**src/rtl/topk_frame_drain.sv**
```systemverilog
// Frame top-K collector: keeps the K largest unsigned samples of a frame sorted, then drains them largest-first.
// Optional TOPK_DEDUP_EN: samples equal to a held entry are dropped so drained values are strictly descending.
module topk_frame_drain #(
  parameter int DATA_WIDTH = 32,
  parameter int K          = 4
) (
  input  logic                  clk,
  input  logic                  resetn,
  input  logic                  in_valid,
  output logic                  in_ready,
  input  logic [DATA_WIDTH-1:0] in_data,
  input  logic                  in_last,
  output logic                  out_valid,
  input  logic                  out_ready,
  output logic [DATA_WIDTH-1:0] out_data,
  output logic                  out_last,
  output logic [$clog2(K)-1:0]  out_rank
);

  localparam int CW = $clog2(K + 1);
  localparam int IW = $clog2(K);

  typedef enum logic {ST_COLLECT, ST_DRAIN} state_t;

  state_t                r_state;
  state_t                w_state_nxt;
  logic [DATA_WIDTH-1:0] r_entry [K];
  logic [DATA_WIDTH-1:0] w_ins_bank [K];
  logic [CW-1:0]         r_fill;
  logic [CW-1:0]         r_rd_idx;
  logic [CW-1:0]         w_pos;
  logic                  w_found;
  logic                  w_dup;
  logic                  w_ins;
  logic                  w_in_acc;
  logic                  w_out_xfer;
  logic                  w_last_rank;

  // Bank is sorted, so the first filled entry below in_data is the insertion slot.
  always_comb begin
    w_found = 1'b0;
    w_pos   = r_fill;
    w_dup   = 1'b0;
    for (int i = 0; i < K; i++) begin
      if (!w_found && (CW'(i) < r_fill) && (r_entry[i] < in_data)) begin
        w_found = 1'b1;
        w_pos   = CW'(i);
      end
    end
`ifdef TOPK_DEDUP_EN
    for (int i = 0; i < K; i++) begin
      if ((CW'(i) < r_fill) && (r_entry[i] == in_data)) begin
        w_dup = 1'b1;
      end
    end
`endif
    w_ins = (w_found || (r_fill < CW'(K))) && !w_dup;
    for (int i = 0; i < K; i++) begin
      if (CW'(i) < w_pos) begin
        w_ins_bank[i] = r_entry[i];
      end else if (CW'(i) == w_pos) begin
        w_ins_bank[i] = in_data;
      end else if (i > 0) begin
        w_ins_bank[i] = r_entry[i-1];
      end else begin
        w_ins_bank[i] = r_entry[i];
      end
    end
  end

  assign w_in_acc    = in_valid && (r_state == ST_COLLECT);
  assign w_out_xfer  = out_ready && (r_state == ST_DRAIN);
  assign w_last_rank = ((r_rd_idx + CW'(1)) == r_fill);

  always_comb begin
    w_state_nxt = r_state;
    case (r_state)
      ST_COLLECT: if (w_in_acc && in_last) w_state_nxt = ST_DRAIN;
      ST_DRAIN:   if (w_out_xfer && w_last_rank) w_state_nxt = ST_COLLECT;
      default:    w_state_nxt = ST_COLLECT;
    endcase
  end

  always_ff @(posedge clk or negedge resetn) begin
    if (!resetn) begin
      r_state <= ST_COLLECT;
    end else begin
      r_state <= w_state_nxt;
    end
  end

  always_ff @(posedge clk or negedge resetn) begin
    if (!resetn) begin
      r_fill   <= '0;
      r_rd_idx <= '0;
      for (int i = 0; i < K; i++) r_entry[i] <= '0;
    end else if (w_in_acc) begin
      if (w_ins) begin
        for (int i = 0; i < K; i++) r_entry[i] <= w_ins_bank[i];
        if (r_fill < CW'(K)) r_fill <= r_fill + CW'(1);
      end
    end else if (w_out_xfer) begin
      if (w_last_rank) begin
        r_fill   <= '0;
        r_rd_idx <= '0;
        for (int i = 0; i < K; i++) r_entry[i] <= '0;
      end else begin
        r_rd_idx <= r_rd_idx + CW'(1);
      end
    end
  end

  assign in_ready  = (r_state == ST_COLLECT);
  assign out_valid = (r_state == ST_DRAIN);
  assign out_data  = out_valid ? r_entry[r_rd_idx[IW-1:0]] : '0;
  assign out_rank  = out_valid ? r_rd_idx[IW-1:0] : '0;
  assign out_last  = out_valid && w_last_rank;

endmodule

```
**config.mk**
```make
export PLATFORM = asap7
export DESIGN_NAME = topk_frame_drain
export DESIGN_NICKNAME = d
export VERILOG_FILES = /design/src/rtl/topk_frame_drain.sv
export SDC_FILE = /design/constraint.sdc
export NUM_CORES = 1
export LEC_CHECK = 0
export ABC_AREA = 1
export BUFFER_PORTS_ARGS = -buffer_cell BUFx2_ASAP7_75t_R
export CORE_ASPECT_RATIO = 0.6
export CORE_MARGIN = 1.5
export CORE_UTILIZATION = 65
export CORNER = TC
export CTS_BUF_LIST = BUFx8_ASAP7_75t_R BUFx16f_ASAP7_75t_R
export DETAILED_ROUTE_END_ITERATION = 16
export PLACE_DENSITY = 0.91
export SLEW_MARGIN = 20
export SYNTH_ARGS = -nofsm -noshare
export SYNTH_HDL_FRONTEND = slang
export SYNTH_SLANG_ARGS = --single-unit
```
**constraint.sdc**
```tcl
# times in ps, capacitances in fF
create_clock -name clk -period 675 [get_ports clk]
set_input_delay 135 -clock clk [delete_from_list [all_inputs] [get_ports clk]]
set_output_delay 135 -clock clk [all_outputs]
set_load 1 [all_outputs]
```
**asap7_excerpts/config.mk**
```make
# Excerpt of asap7/config.mk
# A value set with ?= is a default, which the design's own settings replace.
export DONT_USE_CELLS          = *x1p*_ASAP7* *xp*_ASAP7*
export DONT_USE_CELLS          += SDF* ICG*
export IO_PLACER_H             ?= M4
export IO_PLACER_V             ?= M5
export PLACE_DENSITY ?= 0.60
export MIN_ROUTING_LAYER       ?= M2
export MIN_CLK_ROUTING_LAYER   ?= M4
export MAX_ROUTING_LAYER       ?= M7
```
**asap7_excerpts/tech.lef**
```lef
# Excerpt of asap7/lef/asap7_tech_1x_201209.lef
LAYER M2
  TYPE ROUTING ;
  DIRECTION HORIZONTAL ;
  WIDTH 0.018 ;
  PITCH 0.045 0.036 ;
END M2
LAYER M3
  TYPE ROUTING ;
  DIRECTION VERTICAL ;
  PITCH 0.036 ;
  WIDTH 0.018 ;
END M3
LAYER M4
  TYPE ROUTING ;
  DIRECTION HORIZONTAL ;
  PITCH 0.048 ;
  WIDTH 0.024 ;
END M4
LAYER M5
  TYPE ROUTING ;
  DIRECTION VERTICAL ;
  PITCH 0.048 ;
  WIDTH 0.024 ;
END M5
LAYER M6
  TYPE ROUTING ;
  DIRECTION HORIZONTAL ;
  PITCH 0.064 ;
  WIDTH 0.032 ;
END M6
LAYER M7
  TYPE ROUTING ;
  DIRECTION VERTICAL ;
  PITCH 0.064 ;
  WIDTH 0.032 ;
  TYPE ROUTING ;
  DIRECTION VERTICAL ;
END M7
# Excerpt of asap7/lef/asap7sc7p5t_28_R_1x_220121a.lef
SITE asap7sc7p5t
  CLASS CORE ;
  SIZE 0.054 BY 0.270 ;
END asap7sc7p5t
```
**asap7_excerpts/setRC.tcl**
```tcl
# Excerpt of asap7/setRC.tcl
# Resistance in kohm and capacitance in fF, per um of wire. Final timing uses extracted values instead.
set_layer_rc -layer M2 -resistance 4.62311E-02 -capacitance 1.84542E-01
set_layer_rc -layer M3 -resistance 3.63251E-02 -capacitance 1.53955E-01
set_layer_rc -layer M4 -resistance 2.03083E-02 -capacitance 1.89434E-01
set_layer_rc -layer M5 -resistance 1.93005E-02 -capacitance 1.71593E-01
set_layer_rc -layer M6 -resistance 1.18619E-02 -capacitance 1.76146E-01
set_layer_rc -layer M7 -resistance 1.25311E-02 -capacitance 1.47030E-01
set_wire_rc -signal -resistance 3.23151E-02 -capacitance 1.73323E-01
set_wire_rc -clock -resistance 5.13971E-02 -capacitance 1.44549E-01
```
**asap7_excerpts/cells.lib**
```liberty
/* Parts of the Liberty data used for synthesis and timing (excerpt, values as in the source). It
   holds, for a selection of cell families, the type with the most total area after synthesis of the
   first run. It also covers part of the worst setup path after synthesis of the first run. Some of
   that path's arcs have their delay table, in full. All files have the units and conditions of the
   first. Other cells, attributes and tables are omitted. */
/* asap7/lib/NLDM/asap7sc7p5t_AO_RVT_TT_nldm_211120.lib.gz */
library (asap7sc7p5t_AO_RVT_TT_nldm_211120) {
  delay_model : table_lookup;
  capacitive_load_unit (1,ff);
  leakage_power_unit : "1pW";
  time_unit : "1ps";
  voltage_unit : "1V";
  nom_temperature : 25;
  nom_voltage : 0.7;
  operating_conditions (PVT_0P7V_25C) {
    process : 1;
    temperature : 25;
    voltage : 0.7;
  }
  lu_table_template (delay_template_7x7_x1) {
    variable_1 : input_net_transition;
    variable_2 : total_output_net_capacitance;
  }
  cell (AOI21x1_ASAP7_75t_R) {
    area : 0.11664;
    pin (Y) {
      direction : output;
      function : "(!A1 * !B) + (!A2 * !B)";
      timing () {
        related_pin : "A2";
        timing_sense : negative_unate;
        timing_type : combinational;
        cell_fall (delay_template_7x7_x1) {
          index_1 ("5, 10, 20, 40, 80, 160, 320");
          index_2 ("0.36, 0.72, 1.44, 2.88, 5.76, 11.52, 23.04");
          values ( \
            "6.73673, 7.811, 9.91174, 14.0489, 22.2616, 38.611, 71.2848", \
            "7.90629, 9.02455, 11.1392, 15.2868, 23.5011, 39.8788, 72.515", \
            "9.68339, 10.9649, 13.3614, 17.7008, 25.9404, 42.3269, 74.9015", \
            "12.2613, 13.8808, 16.7794, 21.8327, 30.7354, 47.1422, 79.8268", \
            "15.6422, 17.7701, 21.5903, 27.9274, 38.5339, 56.5924, 89.5696", \
            "19.6547, 22.5813, 27.8031, 36.315, 50.07, 71.9554, 108.557", \
            "24.397, 28.3656, 35.4219, 46.8271, 65.4933, 93.9671, 138.275" \
          );
        }
      }
    }
    pin (A1) {
      direction : input;
      capacitance : 1.11252;
      rise_capacitance : 1.09883;
      fall_capacitance : 1.11252;
    }
    pin (A2) {
      direction : input;
      capacitance : 0.963289;
      rise_capacitance : 0.963289;
      fall_capacitance : 0.962465;
    }
    pin (B) {
      direction : input;
      capacitance : 1.13437;
      rise_capacitance : 1.13437;
      fall_capacitance : 1.1324;
    }
  }
}
/* asap7/lib/NLDM/asap7sc7p5t_INVBUF_RVT_TT_nldm_220122.lib.gz */
library (asap7sc7p5t_INVBUF_RVT_TT_nldm_211120) {
  lu_table_template (delay_template_7x7_x1) {
    variable_1 : input_net_transition;
    variable_2 : total_output_net_capacitance;
  }
  cell (BUFx3_ASAP7_75t_R) {
    area : 0.08748;
    pin (Y) {
      direction : output;
      function : "A";
      timing () {
        related_pin : "A";
        timing_sense : positive_unate;
        timing_type : combinational;
        cell_fall (delay_template_7x7_x1) {
          index_1 ("5, 10, 20, 40, 80, 160, 320");
          index_2 ("1.44, 2.88, 5.76, 11.52, 23.04, 46.08, 92.16");
          values ( \
            "16.6395, 18.8667, 22.6254, 29.2754, 41.9648, 67.0208, 116.975", \
            "18.3329, 20.5664, 24.3236, 30.9962, 43.6936, 68.7655, 118.733", \
            "22.0225, 24.2364, 27.9728, 34.4761, 47.1618, 72.2073, 122.171", \
            "28.2286, 30.5576, 34.4179, 41.1153, 53.6814, 78.6843, 128.637", \
            "36.802, 39.3076, 43.3931, 50.3196, 63.009, 88.0221, 137.98", \
            "48.5232, 51.374, 55.7983, 62.9923, 75.8811, 100.929, 150.946", \
            "64.3952, 67.6884, 72.6856, 80.5673, 93.6845, 118.575, 168.232" \
          );
        }
      }
    }
    pin (A) {
      direction : input;
      capacitance : 0.62959;
      rise_capacitance : 0.62959;
      fall_capacitance : 0.629566;
    }
  }
}
/* asap7/lib/NLDM/asap7sc7p5t_OA_RVT_TT_nldm_211120.lib.gz */
library (asap7sc7p5t_OA_RVT_TT_nldm_211120) {
  cell (OAI21x1_ASAP7_75t_R) {
    area : 0.11664;
    leakage_power () {
      value : 140.085;
    }
    pin (Y) {
      direction : output;
      function : "(!A1 * !A2) + (!B)";
    }
    pin (A1) {
      direction : input;
      capacitance : 1.1124;
      rise_capacitance : 1.1124;
      fall_capacitance : 1.09705;
    }
    pin (A2) {
      direction : input;
      capacitance : 0.952497;
      rise_capacitance : 0.952497;
      fall_capacitance : 0.952422;
    }
    pin (B) {
      direction : input;
      capacitance : 1.25069;
      rise_capacitance : 1.24855;
      fall_capacitance : 1.25069;
    }
  }
}
/* asap7/lib/NLDM/asap7sc7p5t_SEQ_RVT_TT_nldm_220123.lib */
library (asap7sc7p5t_SEQ_RVT_TT_nldm_220123) {
  cell (DFFASRHQNx1_ASAP7_75t_R) {
    area : 0.37908;
    leakage_power () {
      value : 288.555;
    }
    pin (QN) {
      direction : output;
      function : "IQN";
    }
    pin (CLK) {
      direction : input;
      capacitance : 0.462899;
      rise_capacitance : 0.462899;
      fall_capacitance : 0.461096;
    }
    pin (D) {
      direction : input;
      capacitance : 0.561679;
      rise_capacitance : 0.561679;
      fall_capacitance : 0.558755;
    }
    pin (RESETN) {
      direction : input;
      capacitance : 0.73979;
      rise_capacitance : 0.73979;
      fall_capacitance : 0.737324;
    }
    pin (SETN) {
      direction : input;
      capacitance : 1.07945;
      rise_capacitance : 1.07724;
      fall_capacitance : 1.07945;
    }
    ff (IQN,IQNN) {
      clear : "!SETN";
      clocked_on : "CLK";
      next_state : "!D";
      preset : "!RESETN";
    }
  }
}
/* asap7/lib/NLDM/asap7sc7p5t_SIMPLE_RVT_TT_nldm_211120.lib.gz */
library (asap7sc7p5t_SIMPLE_RVT_TT_nldm_211120) {
  lu_table_template (delay_template_7x7_x1) {
    variable_1 : input_net_transition;
    variable_2 : total_output_net_capacitance;
  }
  cell (NAND2x1_ASAP7_75t_R) {
    area : 0.08748;
    leakage_power () {
      value : 91.2355;
    }
    pin (Y) {
      direction : output;
      function : "(!A) + (!B)";
      timing () {
        related_pin : "B";
        timing_sense : negative_unate;
        timing_type : combinational;
        cell_fall (delay_template_7x7_x1) {
          index_1 ("5, 10, 20, 40, 80, 160, 320");
          index_2 ("0.72, 1.44, 2.88, 5.76, 11.52, 23.04, 46.08");
          values ( \
            "6.5223, 8.65977, 12.8212, 21.0656, 37.5115, 70.413, 136.198", \
            "8.14373, 10.2745, 14.4145, 22.6994, 39.1016, 72.107, 137.834", \
            "10.2158, 13.1088, 17.7457, 25.9856, 42.3784, 75.3163, 141.036", \
            "12.9037, 16.8992, 23.1671, 32.7547, 49.335, 82.1571, 147.899", \
            "15.9811, 21.3879, 30.0204, 43.0511, 62.8081, 95.4389, 161.352", \
            "19.2702, 26.6206, 38.4652, 56.308, 82.4591, 122.475, 188.335", \
            "21.6028, 31.7518, 47.6553, 72.2157, 108.6, 161.703, 241.635" \
          );
        }
      }
    }
    pin (A) {
      direction : input;
      capacitance : 0.990183;
      rise_capacitance : 0.990183;
      fall_capacitance : 0.953971;
    }
    pin (B) {
      direction : input;
      capacitance : 0.990331;
      rise_capacitance : 0.988843;
      fall_capacitance : 0.990331;
    }
  }
  cell (NOR2x1_ASAP7_75t_R) {
    area : 0.08748;
    leakage_power () {
      value : 82.0628;
    }
    pin (Y) {
      direction : output;
      function : "(!A * !B)";
    }
    pin (A) {
      direction : input;
      capacitance : 1.00136;
      rise_capacitance : 0.963743;
      fall_capacitance : 1.00136;
    }
    pin (B) {
      direction : input;
      capacitance : 1.01718;
      rise_capacitance : 1.01718;
      fall_capacitance : 1.01471;
    }
  }
}
```
=== Cells and area after synthesis of the first run, for the excerpt's cell types ===
{| class="wikitable"
|+ Instances and area
! library cell !! number !! area (um^2)
|-
| DFFASRHQNx1 || 135 || 51.176
|-
| OAI21x1 || 281 || 32.776
|-
| NOR2x1 || 184 || 16.096
|-
| NAND2x1 || 182 || 15.921
|-
| AOI21x1 || 105 || 12.247
|-
| BUFx3 || 46 || 4.024
|-
| other types (36) || 773 || 72.084
|-
| all cells || 1,706 || 204.324
|}

=== Cell delays on the worst setup path before layout of the first run ===
OpenSTA, ideal clock, no wires.

* Kind: input to register
* Input arrival: 135.0 ps

{| class="wikitable"
|+ Arcs
! library cell !! pins !! transitions !! slew at the input (ps) !! load capacitance (fF) !! cell delay (ps)
|-
| BUFx3 || A to Y || fall to fall || 0.0 || 7.12 || 22.5
|-
| NAND2x1 || B to Y || fall to rise || 20.4 || 2.50 || 21.2
|-
| OAI21x1 || B to Y || rise to fall || 33.5 || 1.01 || 16.1
|-
| NOR2x1 || B to Y || fall to rise || 17.6 || 0.99 || 12.9
|-
| NAND2x1 || B to Y || rise to fall || 15.7 || 2.10 || 13.9
|-
| NOR2x1 || A to Y || fall to rise || 17.8 || 2.01 || 18.4
|-
| AND2x4 || A to Y || rise to rise || 23.1 || 1.25 || 21.1
|-
| OAI21x1 || B to Y || rise to fall || 8.4 || 2.04 || 13.2
|-
| NAND2x2 || B to Y || fall to rise || 18.7 || 4.52 || 19.8
|-
| NAND2x1 || B to Y || rise to fall || 28.2 || 0.96 || 12.4
|-
| AOI211x1 || C to Y || fall to rise || 14.3 || 3.03 || 28.3
|-
| AOI21x1 || A2 to Y || rise to fall || 48.0 || 0.63 || 14.2
|-
| BUFx3 || A to Y || fall to fall || 16.0 || 6.98 || 27.9
|-
| AOI21x1 || A1 to Y || fall to rise || 20.2 || 3.51 || 24.8
|-
| BUFx2 || A to Y || rise to rise || 40.6 || 9.52 || 44.8
|-
| OAI21x1 || A2 to Y || rise to fall || 45.5 || 1.25 || 16.8
|-
| OAI21x1 || B to Y || fall to rise || 21.0 || 0.56 || 9.7
|}

* Arrival: 473.1 ps
* Required time: 650.9 ps
* Path slack: 177.9 ps

==> summary.txt, run 1 <==
Outcome
  • Status: completed

Setup path
  • Critical R2R Launch: r_rd_idx[1]
  • Worst path arrival time: 476 ps
  • WP data required: between 500 and 600 ps
  • Worst-path maximum fanout: 32
  • Crit-path cells: NOR2x1 -> AO22x1 -> OA21x2 -> BUFx2
  • Crit path launch: r_rd_idx[1]
  • Critical path startpoint category: flip-flop
  • CP endpoint kind: output port
  • Largest stage delay, worst path: approximately 140 ps
  • Crit Path Category: reg -> out
  • Crit-path slowest cell: NOR2x1

Floorplan
  • Ports: 74
  • Row cnt: 50
  • CORE AREA: approximately 310 um^2
  • Starting Density: between 60% and 70%
  • Chip height: 16.7 um
  • Die area: about 430 um^2
  • Die width: 25.9 um

Detailed routing
  • Detailed Route Iter0 Violations: slightly below 300
  • Vias: between 15,000 and 20,000
  • Routed wire per std cell: between 2 and 3 um
  • Via density: around 8.2
  • Final WL: ~5.0 mm
  • DRT Pass-1 Iters: 4
  • Final ANT Viol Nets: 0
  • Residual DRC: 0

Timing
  • Final count of negative-setup-slack endpoints: 0
  • Worst Skew: between 7 and 8 ps
  • Final setup TNS: 0 ps
  • RSZ-0062 raised after global routing: false
  • Final Max Tran Viols: 0
  • Final hold slack: roughly 74 ps
  • Final period utilization: 90.5%
  • Final WS setup: between 60 and 70 ps
  • Worst Tran Pin Value: about 250 ps
  • Max Clk Rate: 1640 MHz
  • Slew margin rel.: 22.5%
  • Endpoints failing hold: 0
  • Post-route minimum period: about 600 ps

Worst hold path
  • HP Class: reg -> reg
  • HP Start: r_entry[56]

Yosys
  • Post-synth top cells: OAI21x1 (281), INVx1 (209), NOR2x1 (184)
  • Cell accounting for the most synthesized area: DFFASRHQNx1
  • Async SR Flop Fraction: 100%
  • Avg Inst Size Synth: approximately 0.12 um^2
  • Flops & latches, synth: about 140
  • Synth Instances: around 1,700
  • Post-synth top area share: roughly 25%
  • Ys Warns: 1
  • Sequential cell area fraction in the yosys report: about 25%
  • Count of different cell masters after synthesis: 42
  • Mapped Area: ~200 um^2
  • Synth top area cells: DFFASRHQNx1 (25%), OAI21x1 (16%), NOR2x1 (7.9%), NAND2x1 (7.8%), AOI21x1 (6.0%)
  • Top_reg_cell synth: DFFASRHQNx1
  • Top-count cell post-synth: OAI21x1

Clocking
  • Clock Tree Buf Depth: 2
  • Worst skew pair latency: 81 ps
  • Hold_buf cts: 0
  • Setup bufs post-CTS: 0
  • Clock transition at path regs: 12 ps
  • CTS Sinks: about 140
  • H-tree Lvls: 4
  • Post-cts gate resize count: 0
  • CTS tree: built
  • Root Buffer: BUFx8
  • Inserted Clock Buffers: 17

Global routing
  • Via count of the first global-routing pass: ~14,000
  • Global-route usage over all layers: between 10% and 20%
  • GRT overflow: 0
  • First-pass GRT wire length: 7.73 mm
  • Pin count of the biggest net entering global routing: 77

Power
  • Max rail drop VDD: 4.77 mV
  • PnR Total Power: approximately 2.2 mW
  • Power Dens Cells: 10,200 nW/um^2
  • LEAKAGE: ~170 nW

Place
  • Setup WS pre-CTS: between 80 and 90 ps
  • Gp weighted congestion: 0.618
  • HPWL after DPL: around 3.5 mm
  • IO buf count: 73

Final layout
  • Layout cell share with drive strength beyond 1: about a fifth
  • Final net count: approximately 1,900
  • # diodes: 0
  • Area grow syn2layout: 6.12%

Run
  • Max Cap Violations: 0
-- report_power, final --
group | switching, mW | total, mW | internal [mW]
clock network | 0.113 | 0.313 | 0.200
registers | 0.144 | 0.495 | 0.351
logic | 0.891 | 1.41 | 0.516
-- final cells by class --
type / instances / area [um^2]
Clock buffer: 23 / 6.36
Clock inverter: 9 / 0.583
Fill cell: 1447 / 91.5
Inverter: 216 / 9.58
Multi-Input combinational cell: 1212 / 131
Sequential cell: 135 / 51.2
Tap cell: 100 / 2.92
Tie cell: 135 / 5.90
Timing Repair Buffer: 108 / 8.94
-- flip-flops by register name (all words and copies together) (netlist names) --
| name | cells |
|---|---|
| out_valid | 1 |
| r_fill | 3 |
| r_rd_idx | 3 |
| r_entry | 128 |
-- worst paths after layout --
kind / to / slack, ps / depth (start not counted)
hold / removal: r_entry[24] / 74 / 2
min in group asynchronous: r_entry[17] / 84 / 1
max in group asynchronous: r_entry[36] / 441 / 2
setup / recovery: out_data[3] / 64 / 4
hold reg to reg: r_entry[24] / 74 / 2
setup reg to reg: r_entry[69] / 143 / 11
-- cell families after synthesis --
logic type / Yosys count / share of synthesized area (%)
other cells: 1 / 0.0214
buf+inv: 358 / 10.6
fa+ha+maj: 13 / 0.835
flops: 135 / 25.0
compound gates: 589 / 32.9
simple gates: 551 / 25.9
xor+xnor: 59 / 4.67
-- through the flow --
stage               util [%]  instances  instance area [um^2]
finish                  70.3       1938                   217
global route            70.3       1938                   217
CTS                     70.3       1938                   217
detailed placement      68.1       1906                   210
global placement        68.1       1906                   210
floorplan                  -       1840                   210
-- placed cells by master, fill, tap and decap left out, types with 8 or more instances in the layout --
master / instances
AOI21x1: 105
XOR2x2: 20
XNOR2x2: 33
AOI22x1: 16
TIEHIx1: 135
OA21x2: 68
NAND2x1: 182
AO22x1: 42
OAI21x1: 281
BUFx2: 72
INVx1: 210
BUFx6f: 9
NOR3x1: 40
AND2x2: 64
DFFASRHQNx1: 135
NAND3x1: 8
AO21x1: 67
MAJx2: 13
NOR2x1: 184
AND3x1: 41
INVx2: 10
BUFx16f: 16
BUFx3: 26
-- worst max-delay path, delay by kind of cell (launching register included) --
family / cells / cell delay [ps]
DFF: 1 / 124
buffers and inverters: 1 / 21
AOI/OAI and AO/OA: 2 / 96
and+or+nand+nor: 1 / 143
-- metal layers --
metal	up-vias	wire (um)	track usage [%]
M6	2	0	0
M3	1636	2290	26.3
M5	2	96	2.41
M1	5652	-	-
M2	8481	1560	34.5
M7	-	5	0.105
M4	141	1030	4.84
Note: power is estimated with default switching activity, not from simulation.
==> run 2, diff against run 1 <==
CAP_MARGIN = 15   (was not set)
CTS_BUF_LIST = BUFx4_ASAP7_75t_R BUFx8_ASAP7_75t_R   (was BUFx8_ASAP7_75t_R BUFx16f_ASAP7_75t_R)
==> run 2 against run 1 <==
  * Global-route usage decreased by 0.19 points
  * Non-clock buffer count stayed put
  * Clock-buffer cell count is 2 higher
  * Largest cell class unchanged
  * Utilization decreased by 0.72 points
  * First-iteration DRC count increased by 18%
  * Sequential power about the same
  * Final cell count stayed put
  * Critical path depth unchanged
==> summary.txt, run 2 (synthesis gave the netlist of run 1 again) <==
Detailed routing
  • Vias: 15,847
  • DRT Pass-1 Iters: 4
  • Final ANT Viol Nets: 0
  • Residual DRC: 0
  • Detailed Route Iter0 Violations: 346
  • M3 WL post-DR: 2.24 mm
  • Final WL: roughly 5 mm
  • M4 wire length: 1.04 mm
  • Routed wire per std cell: 2.54 um
  • Wire length on M2: about 1.5 mm
  • Via density: around 8

Setup path
  • Critical path startpoint category: flip-flop
  • WP data required: around 540 ps
  • Largest stage delay, worst path: 141 ps
  • Crit-path cells: NOR2x1 -> AO22x1 -> OA21x2 -> BUFx2
  • Worst path arrival time: approximately 460 ps
  • Crit Path Category: reg -> out
  • Worst-path maximum fanout: 32
  • Crit-path slowest cell: NOR2x1
  • CP endpoint kind: output port

Timing
  • Final setup TNS: 0 ps
  • Final Max Tran Viols: 0
  • Max Clk Rate: around 1700 MHz
  • Endpoints failing hold: 0
  • Worst Skew: roughly 4.8 ps
  • Slew margin rel.: approximately 24%
  • Final period utilization: roughly 90%
  • Final count of negative-setup-slack endpoints: 0
  • Worst Tran Pin Value: 243 ps
  • RSZ-0062 raised after global routing: false
  • Post-route minimum period: slightly below 600 ps
  • Final hold slack: roughly 74 ps
  • Final WS setup: between 70 and 80 ps

Floorplan
  • CORE AREA: slightly above 300 um^2
  • Chip height: 16.7 um
  • Die width: 25.9 um
  • Die area: 433 um^2
  • Ports: between 70 and 80
  • Row cnt: 50
  • Starting Density: between 60% and 70%

Final layout
  • Most common cell after layout, fill and taps aside: OAI21x1
  • Layout cell share with drive strength beyond 1: 19.9%
  • Area occupied by multi-input gates: 131 um^2
  • Top Registers: r_entry: 128 flops, r_fill: 3 flops, r_rd_idx: 3 flops
  • Area grow syn2layout: 5.04%
  • Most frequent cells in the layout: OAI21x1 (281), INVx1 (208), NOR2x1 (184), NAND2x1 (182)
  • # diodes: 0
  • Sequential Area: about 50 um^2
  • Largest register FFs: ~130
  • Most flops, register: r_entry
  • Final net count: about 1,900
  • FILL cells: 1,481

Clocking
  • Clock transition at path regs: roughly 16 ps
  • Hold_buf cts: 0
  • H-tree Lvls: 4
  • Inserted Clock Buffers: 17
  • Clock Tree Buf Depth: 2
  • Worst skew pair latency: ~66 ps
  • CTS tree: built
  • CTS Sinks: between 100 and 150
  • Root Buffer: BUFx8
  • Setup bufs post-CTS: 0
  • Post-cts gate resize count: 0

Place
  • Setup WS pre-CTS: around 86 ps
  • Gp weighted congestion: 0.618
  • IO buf count: 73
  • HPWL after DPL: 3.52 mm

Power
  • LEAKAGE: about 170 nW
  • Sequential Power Share: a little under a quarter
  • Power share of the combinational group: around two thirds
  • Psw: roughly 1.1 mW
  • Net Sw Frac: between 50% and 60%
  • Max rail drop VDD: between 4 and 5 mV
  • P_int: 989 uW
  • Clock power frac: 10.4%
  • Power Dens Cells: just under 10,000 nW/um^2

Global routing
  • First-pass GRT wire length: between 7 and 8 mm
  • Pin count of the biggest net entering global routing: 77
  • Global-route usage over all layers: 13.7%
  • Grt M4 use: under 10%
  • Via count of the first global-routing pass: 14,265
  • Layer with the highest usage: M2
  • Grt M3 use: 25.7%
  • M2 Use GR: approximately a third
  • GRT overflow: 0

Run
  • Max Cap Violations: 0

Worst hold path
  • HP Class: reg -> reg

Outcome
  • Status: completed
-- run 2: cell types whose count changed in the layout (fill, tap and decap cells not counted), sizes merged --
cell  before  now
BUF      131  133
INV      225  223
-- run 2: power groups by stage --
| stage | logic, mW | clock network, mW | registers (mW) |
|---|---|---|---|
| after floorplan | 1.26 | 0 | 0.448 |
| after global placement | 1.36 | 0 | 0.491 |
| after detailed placement | 1.39 | 0 | 0.494 |
| after CTS | 1.39 | 0.218 | 0.490 |
| after global routing | 1.46 | 0.227 | 0.500 |
| final | 1.40 | 0.219 | 0.493 |
-- run 2: area by class of cell --
cell class	instances	area share [%]
Tap cell	100	1.36
Multi-Input combinational cell	1212	61.2
Tie cell	135	2.75
Clock buffer	25	1.97
Inverter	216	4.46
Timing Repair Buffer	108	4.16
Sequential cell	135	23.8
Clock inverter	7	0.231
-- run 2: per-stage QoR --
step | util [%] | cell area [um^2] | power [mW] | cells
floorplan | - | 210 | 1.70 | 1840
global placement | 68.1 | 210 | 1.85 | 1906
detailed placement | 68.1 | 210 | 1.88 | 1906
CTS | 69.6 | 215 | 2.10 | 1938
global route | 69.6 | 215 | 2.19 | 1938
finish | 69.6 | 215 | 2.12 | 1938
-- run 2: worst max-delay path, delay by kind of cell, from the launching register on --
kind                   cells  cell delay [ps]
AOI/OAI and AO/OA          2               95
and+or+nand+nor            1              141
DFF                        1              126
buffers and inverters      1               21
-- run 2: final timing paths --
check	from	end	slack (ps)	cells after the start
hold reg to reg	r_entry[56]	r_entry[24]	74	2
max in group asynchronous	resetn	r_entry[5]	428	2
min in group asynchronous	resetn	r_entry[19]	100	1
setup / recovery	r_rd_idx[1]	out_data[3]	78	4
hold / removal	r_entry[56]	r_entry[24]	74	2
setup reg to reg	r_rd_idx[1]	r_entry[69]	140	11
-- run 2: routing by layer --
layer	part of all wire [%]	up-vias
M3	46	1647
M1	-	5651
M5	1.9	12
M4	21	146
M2	31	8389
M6	0.26	2
M7	0.081	-
==> run 3, diff against run 2 <==
CORE_UTILIZATION = 54   (was 65)
PLACE_DENSITY = 0.79   (was 0.91)
==> run 3 against run 2 <==
  * Clock power down 3%
  * Final cell count is 0.62% higher
  * Fmax grew 5.7%
  * Combinational power about the same
==> summary.txt, run 3 (synthesis gave the netlist of run 1 again) <==
Worst hold path
  • HP Class: reg -> reg

Floorplan
  • CORE AREA: roughly 370 um^2
  • Die width: around 28 um
  • Ports: 74
  • Starting Density: 54.9%
  • Die area: between 500 and 600 um^2
  • Row cnt: 55
  • Chip height: ~18 um

Setup path
  • Worst path arrival time: 621 ps
  • CP endpoint kind: flip-flop
  • WP data required: between 700 and 800 ps
  • Worst-path maximum fanout: 20
  • Largest stage delay, worst path: ~70 ps
  • Crit-path slowest cell: BUFx3
  • Crit-path cells: BUFx2 -> XNOR2x2 -> NOR2x1 -> NAND3x2 -> NOR2x2 -> AND2x4 -> OAI21x1 -> NAND2x2 -> OAI21x1 -> INVx1 -> OAI21x1 -> OAI21x1 -> BUFx3 -> BUFx3 -> NOR3x1 -> NOR2x1 -> OAI21x1
  • Critical path startpoint category: primary input
  • CP dominant cell by count: OAI21x1
  • Crit Path Category: in -> reg

Clocking
  • H-tree Lvls: 4
  • Hold_buf cts: 0
  • CTS Sinks: between 100 and 150
  • Post-cts gate resize count: 0
  • Worst skew pair latency: around 67 ps
  • Root Buffer: BUFx8
  • Clock transition at path regs: between 15 and 20 ps
  • Clock Tree Buf Depth: 2
  • CTS tree: built
  • Inserted Clock Buffers: 17
  • Setup bufs post-CTS: 0

Global routing
  • GRT overflow: 0
  • Global-route usage over all layers: between 10% and 20%
  • Via count of the first global-routing pass: 13,913
  • First-pass GRT wire length: between 7 and 8 mm
  • Pin count of the biggest net entering global routing: 105

Detailed routing
  • Residual DRC: 0
  • DRT Pass-1 Iters: 4
  • Via density: ~8
  • Final WL: slightly above 5 mm
  • Detailed Route Iter0 Violations: around 260
  • Wire length on M2: between 1.5 and 2 mm
  • M4 wire length: approximately 960 um
  • M3 WL post-DR: roughly 2.2 mm
  • Final ANT Viol Nets: 0
  • Vias: about 16,000
  • Routed wire per std cell: approximately 2.6 um

Final layout
  • Non-filler cells, final: 1,950
  • Layout cell share with drive strength beyond 1: between 10% and 20%
  • Area grow syn2layout: 5.54%
  • Util after Layout: approximately 58%
  • Final net count: roughly 1,900
  • Most flops, register: r_entry
  • # diodes: 0
  • Top Registers: r_entry: 128 flops, r_fill: 3 flops, r_rd_idx: 3 flops
  • FILL cells: 1,930
  • Most common cell after layout, fill and taps aside: OAI21x1
  • Final Cell Area: 216 um^2
  • Most frequent cells in the layout: OAI21x1 (281), INVx1 (208), NOR2x1 (184), NAND2x1 (182)
  • Largest register FFs: between 100 and 150

Power
  • LEAKAGE: ~170 nW
  • Psw: about 1.1 mW
  • Net Sw Frac: between 50% and 60%
  • Power Dens Cells: 9820 nW/um^2
  • P_int: approximately 980 uW
  • Clock power frac: about a tenth
  • PnR Total Power: between 2 and 2.5 mW
  • Power share of the combinational group: 66.2%
  • Max rail drop VDD: around 5.4 mV
  • Sequential Power Share: about a quarter

Timing
  • Slew margin rel.: ~38%
  • Final hold slack: ~74 ps
  • Worst Skew: about 5.7 ps
  • Final WS setup: 111 ps
  • Max Clk Rate: approximately 1800 MHz
  • Final setup TNS: 0 ps
  • RSZ-0062 raised after global routing: false
  • Endpoints failing hold: 0
  • Final count of negative-setup-slack endpoints: 0
  • Worst Tran Pin Value: just under 200 ps
  • Final period utilization: ~84%
  • Post-route minimum period: 564 ps
  • Final Max Tran Viols: 0

Place
  • IO buf count: 73
  • Placed insts: 1,916
  • Setup WS pre-CTS: roughly 57 ps
  • Placed cell area: approximately 210 um^2
  • HPWL after DPL: between 3 and 4 mm
  • Gp weighted congestion: around 0.6

Outcome
  • Status: completed

Run
  • Max Cap Violations: 0
run 3: layout make-up:
type	count	area, um^2	share of cell area [%]
clock buffer	24	3.98	1.85
clock inverter	8	0.554	0.257
inverter	216	9.58	4.44
multi-input combinational	1212	131	60.9
sequential	135	51.2	23.7
tap	110	3.21	1.49
tie	135	5.90	2.74
timing repair buffer	110	9.87	4.58
run 3: worst paths after layout:
kind	from	end	slack [ps]	cells past startpoint
min in group asynchronous	resetn	r_entry[84]	81	1
min reg2reg	r_entry[56]	r_entry[24]	74	2
max	in_data[31]	r_entry[43]	111	17
max in group asynchronous	resetn	r_entry[99]	407	4
min	r_entry[56]	r_entry[24]	74	2
max reg2reg	r_entry[79]	r_entry[43]	134	17
run 3: power by group through the flow:
stage                     sequential (mW)  combinational (mW)  clock [mW]
after global placement              0.502                1.37           0
after floorplan                     0.448                1.26           0
final                               0.503                1.40       0.213
after global routing                0.510                1.46       0.221
after CTS                           0.500                1.39       0.213
after detailed placement            0.504                1.39           0
run 3: worst max-delay path: cells and delay by family:
| kind | cells | cell delay [ps] |
|---|---|---|
| buffers and inverters | 4 | 174 |
| and+or+nand+nor | 7 | 154 |
| AOI/OAI and AO/OA | 5 | 84 |
| xor gates and xnor gates | 1 | 49 |
run 3: layer usage:
| layer | up-vias | GRT usage, % | part of all wire (%) |
|---|---|---|---|
| M1 | 5654 | - | - |
| M2 | 8712 | 31.2 | 36 |
| M3 | 1471 | 21.9 | 44 |
| M4 | 115 | 4.38 | 19 |
| M5 | 2 | 1.98 | 2.0 |
| M6 | 0 | 0 | 0 |
| M7 | - | 0 | 0 |
